<file path="src/rtl/dt_bias_feeder.sv">
// dt/bias tile feeder: buffers dt tiles from DMA in a small FIFO and issues
// one dt tile plus its matching bias tile per cycle, walking NT tiles per token
// for seq_len tokens.
// Optional statistics counters are enabled by defining DT_FEED_STATS_EN.
module dt_bias_feeder #(
  parameter int unsigned DW         = 16,
  parameter int unsigned H_TILE     = 1,
  parameter int unsigned NH         = 24,
  parameter int unsigned FIFO_DEPTH = 4,
  localparam int unsigned NT        = NH / H_TILE,
  localparam int unsigned AW        = (NT > 1) ? $clog2(NT) : 1,
  localparam int unsigned TW        = H_TILE * DW
) (
  input  logic          clk,
  input  logic          rst,
  input  logic          start_i,
  input  logic [15:0]   seq_len_i,
  input  logic          bias_we_i,
  input  logic [AW-1:0] bias_addr_i,
  input  logic [TW-1:0] bias_wdata_i,
  input  logic          dt_valid_i,
  output logic          dt_ready_o,
  input  logic [TW-1:0] dt_data_i,
  input  logic          hold_i,
  output logic          valid_o,
  output logic [TW-1:0] dt_o,
  output logic [TW-1:0] bias_o,
  output logic [AW-1:0] tile_idx_o,
  output logic          last_o,
  output logic          busy_o,
  output logic          done_o,
  output logic [31:0]   stat_issued_o,
  output logic [31:0]   stat_stall_o
);

  localparam int unsigned PW = $clog2(FIFO_DEPTH);

  typedef enum logic {StIdle, StRun} state_e;

  state_e        state_q, state_d;
  logic [15:0]   seq_len_q, seq_len_d;
  logic [AW-1:0] tile_q, tile_d;
  logic [15:0]   token_q, token_d;
  // Pointers carry one extra wrap bit to tell full from empty.
  logic [PW:0]   wptr_q, wptr_d, rptr_q, rptr_d;
  logic          valid_q, valid_d, last_q, last_d, done_q, done_d;
  logic [TW-1:0] dt_q, dt_d, bias_q, bias_d;
  logic [AW-1:0] tile_idx_q, tile_idx_d;

  logic [TW-1:0] bias_mem_q [NT];
  logic [TW-1:0] fifo_mem   [FIFO_DEPTH];

  logic fifo_empty, fifo_full, push, issue, last_tile, in_run;

  assign in_run     = (state_q == StRun);
  assign fifo_empty = (wptr_q == rptr_q);
  assign fifo_full  = (wptr_q[PW] != rptr_q[PW]) && (wptr_q[PW-1:0] == rptr_q[PW-1:0]);
  assign dt_ready_o = in_run && !fifo_full;
  assign push       = dt_valid_i && dt_ready_o;
  // The run leaves RUN on the final issue, so in RUN the issued count is always below the target.
  assign issue      = in_run && !fifo_empty && !hold_i;
  assign last_tile  = (token_q == seq_len_q - 16'd1) && (tile_q == AW'(NT - 1));

  // Bias table: written only while idle, cleared by reset.
  always_ff @(posedge clk or posedge rst) begin
    if (rst) begin
      for (int i = 0; i < int'(NT); i++) bias_mem_q[i] <= '0;
    end else if (bias_we_i && !in_run && (32'(bias_addr_i) < NT)) begin
      bias_mem_q[bias_addr_i] <= bias_wdata_i;
    end
  end

  // FIFO storage; contents need no reset since pointers gate visibility.
  always_ff @(posedge clk) begin
    if (push) fifo_mem[wptr_q[PW-1:0]] <= dt_data_i;
  end

  // Next-state: run control, FIFO pointers, tile/token walk and output registers.
  always_comb begin
    state_d    = state_q;
    seq_len_d  = seq_len_q;
    tile_d     = tile_q;
    token_d    = token_q;
    wptr_d     = wptr_q;
    rptr_d     = rptr_q;
    valid_d    = 1'b0;
    last_d     = 1'b0;
    done_d     = valid_q && last_q;
    dt_d       = dt_q;
    bias_d     = bias_q;
    tile_idx_d = tile_idx_q;

    if (push) wptr_d = wptr_q + 1'b1;

    unique case (state_q)
      StIdle: begin
        if (start_i) begin
          if (seq_len_i != 16'd0) begin
            state_d   = StRun;
            seq_len_d = seq_len_i;
            tile_d    = '0;
            token_d   = '0;
          end else begin
            done_d = 1'b1;
          end
        end
      end
      StRun: begin
        if (issue) begin
          rptr_d     = rptr_q + 1'b1;
          valid_d    = 1'b1;
          dt_d       = fifo_mem[rptr_q[PW-1:0]];
          bias_d     = bias_mem_q[tile_q];
          tile_idx_d = tile_q;
          last_d     = last_tile;
          if (tile_q == AW'(NT - 1)) begin
            tile_d  = '0;
            token_d = token_q + 16'd1;
          end else begin
            tile_d = tile_q + 1'b1;
          end
          // Run end drops any surplus buffered tiles.
          if (last_tile) begin
            state_d = StIdle;
            wptr_d  = '0;
            rptr_d  = '0;
          end
        end
      end
      default: state_d = StIdle;
    endcase
  end

  // State and output registers.
  always_ff @(posedge clk or posedge rst) begin
    if (rst) begin
      state_q    <= StIdle;
      seq_len_q  <= '0;
      tile_q     <= '0;
      token_q    <= '0;
      wptr_q     <= '0;
      rptr_q     <= '0;
      valid_q    <= 1'b0;
      last_q     <= 1'b0;
      done_q     <= 1'b0;
      dt_q       <= '0;
      bias_q     <= '0;
      tile_idx_q <= '0;
    end else begin
      state_q    <= state_d;
      seq_len_q  <= seq_len_d;
      tile_q     <= tile_d;
      token_q    <= token_d;
      wptr_q     <= wptr_d;
      rptr_q     <= rptr_d;
      valid_q    <= valid_d;
      last_q     <= last_d;
      done_q     <= done_d;
      dt_q       <= dt_d;
      bias_q     <= bias_d;
      tile_idx_q <= tile_idx_d;
    end
  end

  assign valid_o    = valid_q;
  assign last_o     = last_q;
  assign done_o     = done_q;
  assign dt_o       = dt_q;
  assign bias_o     = bias_q;
  assign tile_idx_o = tile_idx_q;
  assign busy_o     = in_run;

`ifdef DT_FEED_STATS_EN
  logic [31:0] issued_q, issued_d, stall_q, stall_d;

  // Saturating issue and stall counters, cleared when a run is started.
  always_comb begin
    issued_d = issued_q;
    stall_d  = stall_q;
    if (start_i && !in_run) begin
      issued_d = '0;
      stall_d  = '0;
    end else begin
      if (issue && (issued_q != '1)) issued_d = issued_q + 32'd1;
      if (in_run && !fifo_empty && hold_i && (stall_q != '1)) stall_d = stall_q + 32'd1;
    end
  end

  // Statistics registers.
  always_ff @(posedge clk or posedge rst) begin
    if (rst) begin
      issued_q <= '0;
      stall_q  <= '0;
    end else begin
      issued_q <= issued_d;
      stall_q  <= stall_d;
    end
  end

  assign stat_issued_o = issued_q;
  assign stat_stall_o  = stall_q;
`else
  assign stat_issued_o = '0;
  assign stat_stall_o  = '0;
`endif

endmodule

</file>
<file path="config.mk">
export PLATFORM = asap7
export DESIGN_NAME = dt_bias_feeder
export DESIGN_NICKNAME = d
export VERILOG_FILES = /design/src/rtl/dt_bias_feeder.sv
export SDC_FILE = /design/constraint.sdc
export NUM_CORES = 1
export LEC_CHECK = 0
export ABC_AREA = 1
export BUFFER_PORTS_ARGS = -buffer_cell BUFx2_ASAP7_75t_R
export CAP_MARGIN = 30
export CORE_MARGIN = 1
export CORE_UTILIZATION = 29
export CORNER = BC
export CTS_CLUSTER_DIAMETER = 5
export DETAILED_ROUTE_END_ITERATION = 8
export GPL_TIMING_DRIVEN = 0
export SYNTH_ARGS = -nofsm -noshare
export SYNTH_HDL_FRONTEND = slang
export SYNTH_SLANG_ARGS = --single-unit
</file>
<file path="constraint.sdc">
# times in ps, capacitances in fF
create_clock -name clk -period 2170 [get_ports clk]
set_clock_uncertainty 20 [all_clocks]
set_input_delay 651 -clock clk [delete_from_list [all_inputs] [get_ports clk]]
set_output_delay 651 -clock clk [all_outputs]
set_load 1 [all_outputs]
</file>
; ---- Word level (Yosys, flattened, before mapping)
; Memory sizes are Yosys's and may differ from the RTL's. A register that Yosys moved wholly into a read port is not among the register bits.
; Cells that the tools add are included.
[word_totals]
ff_bits = 452
ram_bits = 64
in_bits = 59
wordCells = 111
latchBits = 0
mem_bits_ro = 0
memories = 1
[memory_table]
columns = name, words, width, rd, rd_ports_with_merged_regs, write_ports, line
row1 = fifo_mem, 4, 16, 1, 1, 1, 51  ; logic [TW-1:0] fifo_mem [FIFO_DEPTH];
[op_classes]
n_div = 0
n_mul = 0
n_mux = 35
order_cmp = 4
shifts = 0
n_eq_ne = 9
bitwise = 3
add_sub_neg = 5
n_reduce_logical = 19
[op_table]
columns = operator, count
row1 = 384-bit bitwise mux, 1
row2 = 16-bit 2-to-1 mux, 7
row3 = 16-bit binary-select mux with 5-bit select, 1
row4 = 16-bit demux with 5-bit select, 1
row5 = 16-bit case mux with 2 select lines, 1
row6 = 5-bit 2-to-1 mux, 4
row7 = 16-bit by 1-bit adder with 16-bit output (second input constant), 1
row8 = 16-bit == test, 1
row9 = 16-bit nonzero test, 1
row10 = 16-bit by 1-bit subtractor with 16-bit output (second input constant), 1
row11 = 3-bit 2-to-1 mux, 5
row12 = 1-bit 2-to-1 mux, 13
row13 = 6-bit greater-or-equal comparator (second input constant), 2
row14 = 5-bit NOT with 6-bit output, 2
row15 = 1-bit logical AND, 10
row16 = 5-bit case mux with 2 select lines, 1
row17 = 3-bit by 1-bit adder with 3-bit output (second input constant), 2
row18 = 6-bit by 1-bit less-than comparator with 1-bit output (second input constant), 1
row19 = 3-bit AND reduction, 2
row20 = 5-bit by 1-bit adder with 5-bit output (second input constant), 1
row21 = 5-bit == test (second input constant), 1
row22 = 5-bit less-than comparator (second input constant), 1
row23 = 1-bit zero test, 4
row24 = 2-bit by 1-bit inequality test with 1-bit output (second input constant), 2
row25 = 8 further kinds, 9

; ---- Longest topological paths before layout
; Gate-level depths: netlist (run 1).
[logic_depth]
word_depth = 9
depth_mapped = 12
depth_no_buf = 11

; ---- Worst setup path before layout (run 1)
; No wires, ideal clock.
[synth_timing]
kind = input to register
from = input port seq_len_i[6]
to = register tile_q[1]
t_arrival_ps = 809.0
setup_slack_ps = 1326.4
setup_ps = 14.6
required_time_ps = 2135.4
stages = 9
path_buffers = 1
path_cell_list = OR4x1 NOR2x1 NAND2x1 INVx1 NOR2x1 INVx1 BUFx2 OA21x2 AND2x2
[synth_via]
elab_chain_cells = 3
[synth_rtl]
columns = item, line
row1 = from (decl), 17  ; input logic [15:0] seq_len_i,
row2 = 16-bit nonzero test, 98  ; if (seq_len_i != 16'd0) begin
row3 = 2-bit inequality test (no line), --
row4 = 3-bit AND reduction (no line), --
row5 = to (signal assigned), 152  ; tile_q <= tile_d;
row6 = to (decl), 42  ; logic [AW-1:0] tile_q, tile_d;
; Every way passes these cells.
; A chain may end at the register's enable or synchronous reset.

; ---- Worst setup path in the final report (run 1)
[layout_timing]
from = register wptr_q[1]
to = output port dt_ready_o
[layout_via]
elab_chain_cells = 4
[layout_rtl]
columns = item, line
row1 = from (decl), 45  ; logic [PW:0] wptr_q, wptr_d, rptr_q, rptr_d;
row2 = from (signal assigned), 154  ; wptr_q <= wptr_d;
row3 = 2-bit == test, 57  ; assign fifo_full = (wptr_q[PW] != rptr_q[PW]) && (wptr_q[PW-1:0] == rptr_q[PW-1:0]);
row4 = 1-bit logical AND, 57
row5 = 1-bit zero test, 58  ; assign dt_ready_o = in_run && !fifo_full;
row6 = 1-bit logical AND, 58
row7 = to (decl), 22  ; output logic dt_ready_o,
; Every way passes these cells.

==> results of run 1 <==
[final cells by class]
type,instances,area [um2]
fill,6522,904
sequential,532,196
multi-input combinational,1722,170
clock buffer,105,28.8
tie,532,23.3
buffer,272,20.4
inverter,413,18.2
tap,346,10.1
timing repair buffer,105,9.89
clock inverter,52,9.11
[metrics by stage]
step,util,setup WS (ps)
6_report,0.350,1275
4_1_cts,0.350,1267
3_5_place_dp,0.322,1274
2_1_floorplan,-,599
3_3_place_gp,0.320,255
5_1_grt,0.350,1263
[cells by family after synthesis]
logic type / share of synthesized area
AOI/OAI and AO/OA: 0.248
and+or+nand+nor: 0.161
buffers and inverters: 0.0952
DFF: 0.484
xor gates and xnor gates: 0.0115
other: 0.000216
[layer usage]
| layer | wire (um) | up-vias |
|---|---|---|
| M5 | 364 | 2 |
| M1 | - | 10400 |
| M6 | 0 | 0 |
| M7 | 0 | - |
| M4 | 1340 | 322 |
| M3 | 5530 | 2062 |
| M2 | 4330 | 16800 |
[synth_stat cells (24+ instances only)]
master and instances:
DFFASRHQNx1 468, AO21x1 455, INVx1 408, NOR2x1 362, OA21x2 304, BUFx2 258
NAND2x1 258, DFFHQNx1 64, AO221x1 55, AND2x2 35, OAI21x1 35, OA211x2 33
AOI21x1 29, AO22x1 24
[flip-flops by register name, summed over array words and instances, names as in the netlist]
name	count
bias_mem_q	384
bias_o	16
busy_o	1
done_o	1
dt_o	16
fifo_mem	64
last_o	1
rptr_q	3
seq_len_q	16
tile_idx_o	5
tile_q	5
token_q	16
valid_o	1
wptr_q	3
[worst min-delay path by stage]
stage                  startpoint       endpoint  slack, ps  cells past startpoint
floorplan           tile_idx_o[4]  tile_idx_o[4]         18                      1
global placement    tile_idx_o[4]  tile_idx_o[4]         20                      1
detailed placement  tile_idx_o[4]  tile_idx_o[4]         21                      1
CTS                 tile_idx_o[4]  tile_idx_o[4]         21                      1
global route        tile_idx_o[4]  tile_idx_o[4]         22                      1
finish              tile_idx_o[4]  tile_idx_o[4]         20                      1
[worst max-delay path, cell delays in order, from the launching register on]
cell and delay, ps:
DFFASRHQNx1 59, XOR2x2 35, NOR2x2 11, INVx1 9, OAI21x1 9, INVx2 8
BUFx2 14
[power groups by stage]
stage	Clock [uW]	Sequential, uW	Combinational [uW]
6_report	619	428	623
2_1_floorplan	0	439	496
3_5_place_dp	0	433	618
3_3_place_gp	0	447	614
5_1_grt	636	431	648
4_1_cts	621	428	620
==> out/results.md, run 1 <==
| Parameter | This run | Unit |
|:---|:---|:---|
| Highest ir drop seen on vdd | 0.00141 | V |
| Total die area | 1550 | um2 |
| Total cell area at the placement stage | 448 | um2 |
| First-pass GRT wire length | 16.6 | mm |
| Count of state elements after synthesis | 532 | - |
| Area of the core | 1390 | um2 |
| Ys Warns | 1 | - |
| Critical Path Sink | dt_ready_o | - |
| Required time of the critical path | 1499 | ps |
| Top Ports | 165 | - |
| Yosys top cell by area | DFFASRHQNx1 | - |
| Final design instance area without fill | 486 | um2 |
| Clock root buffer | BUFx8 | - |
| Min Clock Period, post-route | 895 | ps |
| Layer carrying the most global-route usage | M2 | - |
| Endpoint of the lowest-slack register-to-register path | token_q[9] | - |
| Count of final setup violators | 0 | - |
| Actual slew at the worst max-slew pin | 128 | ps |
| Worst-path maximum fanout | 4 | - |
| Starting Density | 0.291 | - |
| Leading post-synthesis cells by cell area | DFFASRHQNx1, AO21x1, NOR2x1, OA21x2, NAND2x1 | - |
| 1st-iter DRT viols | 634 | - |
| Signed area change from the synthesized netlist to the final layout | 20.0 | % |
| Int Power | 1060 | uW |
| Number of buffers between clock root and the deepest sink | 3 | - |
| Insertion delay to the later sink of the worst-skew pair | 81 | ps |
| Total power consumption of the routed design | 1670 | uW |
| Slew Limit Headroom | 0.601 | - |
| Share of final-layout standard cells stronger than drive strength 1 | 0.260 | - |
| Grt ovf | 0 | - |
| Total negative setup slack | 0 | ps |
| M3 capacity usage during global routing | 0.176 | - |
| Post-cts repair resize count | 0 | - |
| Cells after synthesis | 2941 | - |
| Routed length per instance | 2.84 | um |
| DR vias | 29600 | - |
| Final GP Congestion | 0.649 | - |
| Leakage power figure | 0.253 | uW |
| Pin count of the biggest net entering global routing | 61 | - |
| Cts bufs inserted | 84 | - |
| Hold violation count in the final report | 0 | - |
| Share of total power in combinational logic | 0.373 | - |
| Most frequently used flop master after synthesis | DFFASRHQNx1 | - |
| Count of maximum capacitance violations | 0 | - |
| Clock tree from TritonCTS | built | - |
| Number of non-filler instances in the completed layout | 4079 | - |
| Launch point of the critical path | wptr_q[1] | - |
| Fraction of power consumed by sequential logic | 0.256 | - |
| Average instance area after synthesis | 0.138 | um2 |
| Upper clock frequency limit | 1120 | MHz |
| Top-area cell type share of the netlist area | 0.438 | - |
| Power share of the clock group | 0.371 | - |
| Number of pins with negative max-slew slack in the final report | 0 | - |
| Overall die height | 39.4 | um |
| Critical setup path kind | register to output port | - |
| Setup crit start kind | register | - |
| Total Routing Usage GR | 0.0878 | - |
| Final antenna-violating net count | 0 | - |
| Async SR Flop Fraction | 0.880 | - |
| Worst r2r src | tile_q[0] | - |
| Count of different cell masters after synthesis | 37 | - |
| Switching pwr | 612 | uW |
| Result of the run | finished, final reports clean | - |
| H-tree levels | 3 | - |
| Switching portion of total power | 0.366 | - |
| Critical path endpoint category | output port | - |
| Global routing M2 resource utilization | 0.207 | - |
| Drt drc | 0 | - |
| Leading cell types in the layout, fill and taps excluded | DFFASRHQNx1, TIEHIx1, AO21x1, INVx1, BUFx2 | - |
| Via-to-Cell Ratio | 7.25 | - |
| Clock-pin slew of the registers on the worst-case setup and hold paths | 9 | ps |
| Total number of nets in the final design | 3721 | - |
| Routing usage on M4 | 0.0254 | - |
| I/O Buffers | 96 | - |
| Mapped cell area | 405 | um2 |
| Total power divided by cell area | 3440 | nW/um2 |
| Cell count after placement | 3922 | - |
| Final worst path period share | 0.413 | - |
| Buffers inserted during post-CTS setup optimization | 0 | - |
| Register-to-Register Setup Slack | 1859 | ps |
| Hold Slack | 20.5 | ps |
| Cell count of the worst reg-to-reg path | 11 | - |
| HP Class | register to register | - |
| Die X-Extent | 39.4 | um |
| Data arrival at the endpoint of the critical path | 224 | ps |
| Number of cell rows | 138 | - |
| DR pass1 iterations | 5 | - |
| Detailed-route wire length | 11.6 | mm |
| Number of global-route vias before repair | 25700 | - |
| Hold Buf Count CTS | 0 | - |
| Detailed placement HPWL | 8.53 | mm |
| RSZ-0062 raised after global routing | false | - |
| Fraction of the yosys area taken by sequential cells | 0.484 | - |
| Clock sink count | 532 | - |
| Final antenna diode count | 0 | - |
Note: power is estimated with default switching activity, not from simulation.
==> run 2: changes to the inputs <==
--- a/config.mk
+++ b/config.mk
@@ -5,7 +5,7 @@
 export SDC_FILE = /design/constraint.sdc
 export NUM_CORES = 1
 export LEC_CHECK = 0
-export ABC_AREA = 1
+export ABC_AREA = 0
 export BUFFER_PORTS_ARGS = -buffer_cell BUFx2_ASAP7_75t_R
 export CAP_MARGIN = 30
 export CORE_MARGIN = 1
==> constraint.sdc (replaced) <==
# times in ps, capacitances in fF
create_clock -name clk -period 830 [get_ports clk]
set_clock_uncertainty 20 [all_clocks]
set_input_delay 249 -clock clk [delete_from_list [all_inputs] [get_ports clk]]
set_output_delay 249 -clock clk [all_outputs]
set_load 1 [all_outputs]
==> run 2 against run 1 <==
Net effect: critical path depth fell by 2; clock power increased to 2.5 times the previous value; combinational power grew to 2.8 times the previous value; total power rose to 2.7 times the previous value; synthesized cell count decreased by 0.20%; sequential cell count stayed put; non-clock buffer count is 45 higher; sequential power grew to 2.8 times the previous value; worst hold slack lost 0.96 ps.
==> out/results.md, run 2 <==
| Parameter | This run | Unit | vs previous |
|:---|:---|:---|:---|
| Result of the run | finished, final reports clean | - |  |
| Number of buffers between clock root and the deepest sink | 3 | - | unchanged |
| Cell with the most instances after synthesis | NAND2x1 | - |  |
| Most frequently used flop master after synthesis | DFFASRHQNx1 | - |  |
| Number of global-route vias before repair | 26300 | - | +2.6% |
| Buffers inserted during post-CTS setup optimization | 0 | - | unchanged |
| Highest ir drop seen on vdd | 0.00280 | V | +99% |
| Average instance area after synthesis | 0.139 | um2 | +1.2% |
| Hold Buf Count CTS | 0 | - | unchanged |
| I/O Buffers | 97 | - | +1.0% |
| Final GP Congestion | 0.644 | - | -0.83% |
| Setup crit start kind | register | - |  |
| Clock-pin slew of the registers on the worst-case setup and hold paths | 9 | ps | about the same |
| Post-placement worst setup slack | 308 | ps | -966 ps |
| Clock root buffer | BUFx8 | - |  |
| Final antenna diode count | 0 | - | unchanged |
| Pin count of the biggest net entering global routing | 87 | - | +43% |
| Critical path endpoint category | output port | - |  |
| Detailed-route wire length | 12.0 | mm | +3.8% |
| Count of maximum capacitance violations | 0 | - | unchanged |
| Mapped cell area | 409 | um2 | +0.99% |
| Simple-gate area share of the yosys netlist | 0.169 | - | +0.00880 |
| Via-to-Cell Ratio | 7.61 | - | +5.0% |
| Upper clock frequency limit | 2070 | MHz |  |
| Number of cell rows | 138 | - | unchanged |
| 1st-iter DRT viols | 733 | - | +16% |
| Starting Density | 0.293 | - | +0.00161 |
| Total negative setup slack | 0 | ps | unchanged |
| Final antenna-violating net count | 0 | - | unchanged |
| Area of the core | 1400 | um2 | +0.43% |
| Fraction of the yosys area taken by sequential cells | 0.479 | - | -0.00475 |
| Max FFs per register | 384 | - | unchanged |
| DR vias | 30900 | - | +4.5% |
| Count of final setup violators | 0 | - | unchanged |
| Worst-path maximum fanout | 9 | - | +5 |
| Total number of nets in the final design | 3708 | - | -0.35% |
| Switching pwr | 1590 | uW | +160% |
| Power share of the clock group | 0.346 | - | -0.025 |
| Cell-by-cell listing of the critical path | BUFx2 > INVx1 > OA31x2 > BUFx2 | - |  |
| Top-area cell type share of the netlist area | 0.434 | - | -0.00430 |
| Total cell area at the placement stage | 451 | um2 | +0.71% |
| Share of total power in combinational logic | 0.390 | - | +0.017 |
| Overall die height | 39.6 | um | +0.47% |
| Most common cell type on the critical path | BUFx2 | - |  |
| End of the worst hold path | dt_o[2] | - |  |
| Register-to-Register Setup Slack | 509 | ps | -1350 ps |
| Die X-Extent | 39.6 | um | +0.47% |
| Sum of routed wire segments on M2 | 4.41 | mm | +1.8% |
| Clock tree from TritonCTS | built | - |  |
| Endpoint of the lowest-slack register-to-register path | bias_mem_q[270] | - |  |
| Critical setup path kind | register to output port | - |  |
| Largest Register | bias_mem_q | - |  |
| Routed length per instance | 2.96 | um | +4.3% |
| Leading post-synthesis cells by cell area | DFFASRHQNx1, OA21x2, NAND2x1, OA211x2, BUFx2 | - |  |
| RSZ-0062 raised after global routing | false | - |  |
| HP Start | dt_o[2] | - |  |
| Fraction of power consumed by sequential logic | 0.264 | - | +0.008 |
| First-pass GRT wire length | 17.0 | mm | +2.4% |
| Hold violation count in the final report | 0 | - | unchanged |
| Signed area change from the synthesized netlist to the final layout | 19.2 | % |  |
| Slowest stage cell on the critical path | DFFASRHQNx1 | - |  |
| Number of pins with negative max-slew slack in the final report | 0 | - | unchanged |
| Cts bufs inserted | 79 | - | -6.0% |
| Main combinational cell family by area after synthesis | compound AO/OA/AOI/OAI gates | - |  |
| Top Ports | 165 | - | unchanged |
| Cell count of the worst reg-to-reg path | 7 | - | -4 |
| Count of different cell masters after synthesis | 37 | - | unchanged |
| Slew Limit Headroom | 0.120 | - | -0.481 |
| Leading cell types in the layout, fill and taps excluded | NAND2x1, OA21x2, DFFASRHQNx1, TIEHIx1, BUFx2 | - |  |
| Final worst path period share | 0.583 | - |  |
| Worst r2r src | busy_o | - |  |
| H-tree levels | 3 | - | unchanged |
| Share of final-layout standard cells stronger than drive strength 1 | 0.363 | - | +0.103 |
| Cells after synthesis | 2935 | - | -0.20% |
| Required time of the critical path | 561 | ps | -938 ps |
| Total power divided by cell area | 9300 | nW/um2 | +170% |
| Grt ovf | 0 | - | unchanged |
| Largest incremental delay on the critical path | 38 | ps | -22 ps |
| Async SR Flop Fraction | 0.880 | - | unchanged |
| Adder and majority cell fraction of the synthesized area | 0 | - | unchanged |
| Compound-gate portion of the synthesized area | 0.250 | - | +0.00163 |
| Switching portion of total power | 0.352 | - | -0.0144 |
| Actual slew at the worst max-slew pin | 281 | ps | +154 ps |
| DR pass1 iterations | 4 | - | -1 |
| Data arrival at the endpoint of the critical path | 215 | ps | -9 ps |
| Ys Warns | 1 | - | unchanged |
| Total die area | 1560 | um2 | +0.94% |
| Total Routing Usage GR | 0.0894 | - | +0.00165 |
| Insertion delay to the later sink of the worst-skew pair | 79 | ps | -2 ps |
| Drt drc | 0 | - | unchanged |
| Yosys top cell by area | DFFASRHQNx1 | - |  |
| Detail Route M3 WL | 5.71 | mm | +3.2% |
| Most frequent standard cell in the layout excluding fill and tap cells | NAND2x1 | - |  |
| Post-cts repair resize count | 0 | - | unchanged |
| Count of state elements after synthesis | 532 | - | unchanged |
| Number of cells on the worst hold path | 1 | - | unchanged |
| Synthesized-area fraction occupied by xor and xnor cells | 0.0134 | - | +0.00188 |
| Routed length on M4 | 1.39 | mm | +3.4% |
| Least setup slack across all paths after layout | 346 | ps | -929 ps |
| HP Class | register to register | - |  |
| Clock sink count | 532 | - | unchanged |
| Commonest cells in the synthesized netlist | NAND2x1, OA21x2, DFFASRHQNx1 | - |  |
| Final design instance area without fill | 488 | um2 | +0.31% |
| Leakage power figure | 0.280 | uW | +11% |
| Min Clock Period, post-route | 484 | ps |  |
| Int Power | 2940 | uW | +180% |
| Detailed placement HPWL | 8.63 | mm | +1.1% |
[run 2: cell count changes after synthesis, sizes merged, moves of 22 or more]
cell	previous run	this run
OA211	33	215
NAND2	266	517
OA21	304	471
AOI221	22	0
INV	413	282
AO221	55	1
AO22	24	2
OR3	0	97
AO21	455	240
AND3	19	42
NOR2	374	6
BUF	272	319
OR2	2	29
[run 2: metrics by stage]
step / hold WS, ps / std cells / total power, uW / utilization
final: 19.5 / 4059 / 4530 / 0.349
after global routing: 20.3 / 4059 / 4640 / 0.349
after CTS: 19.7 / 4059 / 4520 / 0.349
after detailed placement: 19.6 / 3914 / 2960 / 0.323
after global placement: 19.1 / 3908 / 2970 / 0.322
after floorplan: 18.0 / 3465 / 2610 / -
[run 2: area by class of cell]
type,instances,area [um2]
tie,532,23.3
inverter,282,12.4
tap,346,10.1
sequential,532,196
timing repair buffer,103,9.00
buffer,319,23.5
clock inverter,48,8.22
clock buffer,97,28.0
fill,6636,909
multi-input combinational,1800,177
[run 2: worst max-delay path, delay by kind of cell, from the launching register on]
family | cells | cell delay (ps)
AO/OA/AOI/OAI | 1 | 29
buffers and inverters | 3 | 66
flip-flops | 1 | 38
[run 2: worst max path at each step]
stage,slack [ps],to,startpoint
floorplan,114,bias_mem_q[0],rst
global placement,-109,bias_mem_q[21],rst
detailed placement,308,bias_mem_q[279],bias_addr_i[4]
CTS,335,dt_ready_o,busy_o
global route,330,dt_ready_o,busy_o
finish,346,dt_ready_o,busy_o
[run 2: cell families (layout without fill, tap and decap cells)]
logic type	Yosys count	in the layout
AO/OA/AOI/OAI	992	992
other	2	532
AND/OR/NAND/NOR	774	774
flip-flops	532	532
XOR/XNOR	34	34
buffers and inverters	601	849
[run 2: power groups by stage]
stage / Clock, uW / Sequential, uW / Combinational, uW
2_1_floorplan: 0 / 1220 / 1400
3_3_place_gp: 0 / 1240 / 1730
3_5_place_dp: 0 / 1210 / 1740
4_1_cts: 1580 / 1200 / 1750
5_1_grt: 1620 / 1200 / 1820
6_report: 1570 / 1200 / 1770
[run 2: per-layer routing]
metal | GRT usage | share of wire
M2 | 0.213 | 0.37
M3 | 0.177 | 0.48
M4 | 0.0219 | 0.12
M5 | 0.0277 | 0.042
M6 | 0 | 0
M7 | 0 | 0
==> run 3: changes to the inputs <==
==> constraint.sdc (replaced) <==
# times in ps, capacitances in fF
create_clock -name clk -period 488 [get_ports clk]
set_clock_uncertainty 20 [all_clocks]
set_input_delay 146.4 -clock clk [delete_from_list [all_inputs] [get_ports clk]]
set_output_delay 146.4 -clock clk [all_outputs]
set_load 1 [all_outputs]
==> run 3 against run 2 <==
Net effect: via count increased by 0.30%; cell count about the same; combinational power increased by 69%; highest routed layer is now M6.
==> out/results.md, run 3 (synthesis results as in run 2) <==
| Parameter | This run | Unit | vs previous |
|:---|:---|:---|:---|
| Result of the run | finished, final reports clean | - |  |
| Number of global-route vias before repair | 26500 | - | +0.84% |
| Highest ir drop seen on vdd | 0.00444 | V | +59% |
| HP Class | register to register | - |  |
| Largest Register | bias_mem_q | - |  |
| Detailed placement HPWL | 8.57 | mm | -0.71% |
| Count of final setup violators | 0 | - | unchanged |
| Setup crit start kind | register | - |  |
| Cell-by-cell listing of the critical path | BUFx2 > INVx1 > OA31x2 > BUFx2 | - |  |
| Combined flip-flop and latch cell area | 196 | um2 | unchanged |
| Data arrival at the endpoint of the critical path | 215 | ps | about the same |
| Signed area change from the synthesized netlist to the final layout | 19.0 | % |  |
| Leakage power figure | 0.281 | uW | +0.41% |
| Most frequent standard cell in the layout excluding fill and tap cells | NAND2x1 | - |  |
| Cts bufs inserted | 78 | - | -1.3% |
| Worst-path maximum fanout | 9 | - | unchanged |
| Max FFs per register | 384 | - | unchanged |
| Final GP Congestion | 0.638 | - | -0.90% |
| Pin count of the biggest net entering global routing | 133 | - | +53% |
| Hold violation count in the final report | 0 | - | unchanged |
| Cell count after placement | 3912 | - | -0.051% |
| Overall die height | 39.6 | um | unchanged |
| Area occupied by multi-input gates | 177 | um2 | unchanged |
| Grt ovf | 0 | - | unchanged |
| Number of cell rows | 138 | - | unchanged |
| Final antenna-violating net count | 0 | - | unchanged |
| Total Routing Usage GR | 0.0893 | - | -0.000143 |
| Clock root buffer | BUFx8 | - |  |
| Hold Buf Count CTS | 0 | - | unchanged |
| Least setup slack across all paths after layout | 107 | ps | -239 ps |
| Total power divided by cell area | 16000 | nW/um2 | +72% |
| Sum of routed wire segments on M2 | 4.32 | mm | -2.0% |
| Total die area | 1560 | um2 | unchanged |
| Detailed-route wire length | 12.0 | mm | -0.29% |
| Largest incremental delay on the critical path | 38 | ps | about the same |
| RSZ-0062 raised after global routing | false | - |  |
| Critical path endpoint category | output port | - |  |
| Slew Limit Headroom | 0.118 | - | -0.00213 |
| Required time of the critical path | 322 | ps | -239 ps |
| H-tree levels | 3 | - | unchanged |
| Routed length on M4 | 1.44 | mm | +3.2% |
| Via-to-Cell Ratio | 7.64 | - | +0.38% |
| Final worst path period share | 0.781 | - |  |
| Buffers inserted during post-CTS setup optimization | 0 | - | unchanged |
| Slowest stage cell on the critical path | DFFASRHQNx1 | - |  |
| Routed length per instance | 2.95 | um | -0.22% |
| Post-placement worst setup slack | 68.5 | ps | -239 ps |
| Number of pins with negative max-slew slack in the final report | 0 | - | unchanged |
| Critical setup path kind | register to output port | - |  |
| Detail Route M3 WL | 5.72 | mm | +0.11% |
| Leading cell types in the layout, fill and taps excluded | NAND2x1, OA21x2, DFFASRHQNx1, TIEHIx1, BUFx2 | - |  |
| Count of maximum capacitance violations | 0 | - | unchanged |
| Drt drc | 0 | - | unchanged |
| Most common cell type on the critical path | BUFx2 | - |  |
| Area of the core | 1400 | um2 | unchanged |
| Insertion delay to the later sink of the worst-skew pair | 78 | ps | about the same |
| Clock-pin slew of the registers on the worst-case setup and hold paths | 9 | ps | about the same |
| Min Clock Period, post-route | 381 | ps |  |
| I/O Buffers | 97 | - | unchanged |
| Count of fill cells added during filler insertion | 6613 | - | -0.35% |
| DR vias | 31000 | - | +0.30% |
| Number of buffers between clock root and the deepest sink | 3 | - | unchanged |
| Die X-Extent | 39.6 | um | unchanged |
| Starting Density | 0.293 | - | unchanged |
| Upper clock frequency limit | 2620 | MHz |  |
| Clock sink count | 532 | - | unchanged |
| Share of final-layout standard cells stronger than drive strength 1 | 0.363 | - | -0.000515 |
| Post-cts repair resize count | 0 | - | unchanged |
| Final antenna diode count | 0 | - | unchanged |
| Actual slew at the worst max-slew pin | 282 | ps | +0.683 ps |
| Total number of nets in the final design | 3706 | - | -0.054% |
| First-pass GRT wire length | 17.0 | mm | about the same |
| DR pass1 iterations | 4 | - | unchanged |
| Highest metal layer with signal wires | M6 | - |  |
| Clock tree from TritonCTS | built | - |  |
| 1st-iter DRT viols | 759 | - | +3.5% |
| Number of non-filler instances in the completed layout | 4056 | - | -0.074% |
| Top Ports | 165 | - | unchanged |
## run 3: cell type report
class / instances / area share
repair buffers: 102 / 0.0181
inverters: 282 / 0.0256
well taps: 346 / 0.0207
clock inverters: 32 / 0.00926
plain buffers: 319 / 0.0483
multi-input cells: 1800 / 0.364
clock buffers: 111 / 0.0638
flip-flops and latches: 532 / 0.403
tie cells: 532 / 0.0478
## run 3: worst paths after layout
| path | depth (start not counted) | endpoint | slack [ps] | start |
|---|---|---|---|---|
| worst min register to register | 1 | dt_o[7] | 20 | dt_o[7] |
| min in group asynchronous | 2 | seq_len_q[5] | 62 | rst |
| worst min-delay path | 1 | dt_o[7] | 20 | dt_o[7] |
| worst max-delay path | 4 | dt_ready_o | 107 | busy_o |
| worst max register to register | 8 | token_q[15] | 171 | tile_q[3] |
| max in group asynchronous | 6 | bias_mem_q[18] | 129 | rst |
## run 3: report_power, final
group	internal, uW	switching (uW)
Sequential	1850	185
Clock	1830	910
Combinational	1440	1560
Total	5130	2660
## run 3: metal layers
metal  up-vias  GRT usage
M5           4     0.0279
M6           0          0
M2       17800      0.210
M3        2238      0.177
M7           -          0
M4         335     0.0233
M1       10600          -
## run 3: critical path: cells and delay by family (launching register included)
kind	cells	cell delay (ps)
buf+inv	3	67
flops	1	38
compound gates	1	30
## run 3: stage by stage
stage / power [uW] / utilization / hold WS (ps) / setup TNS [ps] / instance area, um2
floorplan: 4440 / - / 18.0 / 0 / 432
global placement: 5040 / 0.322 / 19.3 / -49870 / 449
detailed placement: 5020 / 0.323 / 19.7 / 0 / 451
CTS: 7760 / 0.348 / 19.9 / 0 / 486
global route: 7960 / 0.349 / 21.1 / 0 / 487
finish: 7790 / 0.349 / 20.0 / 0 / 487
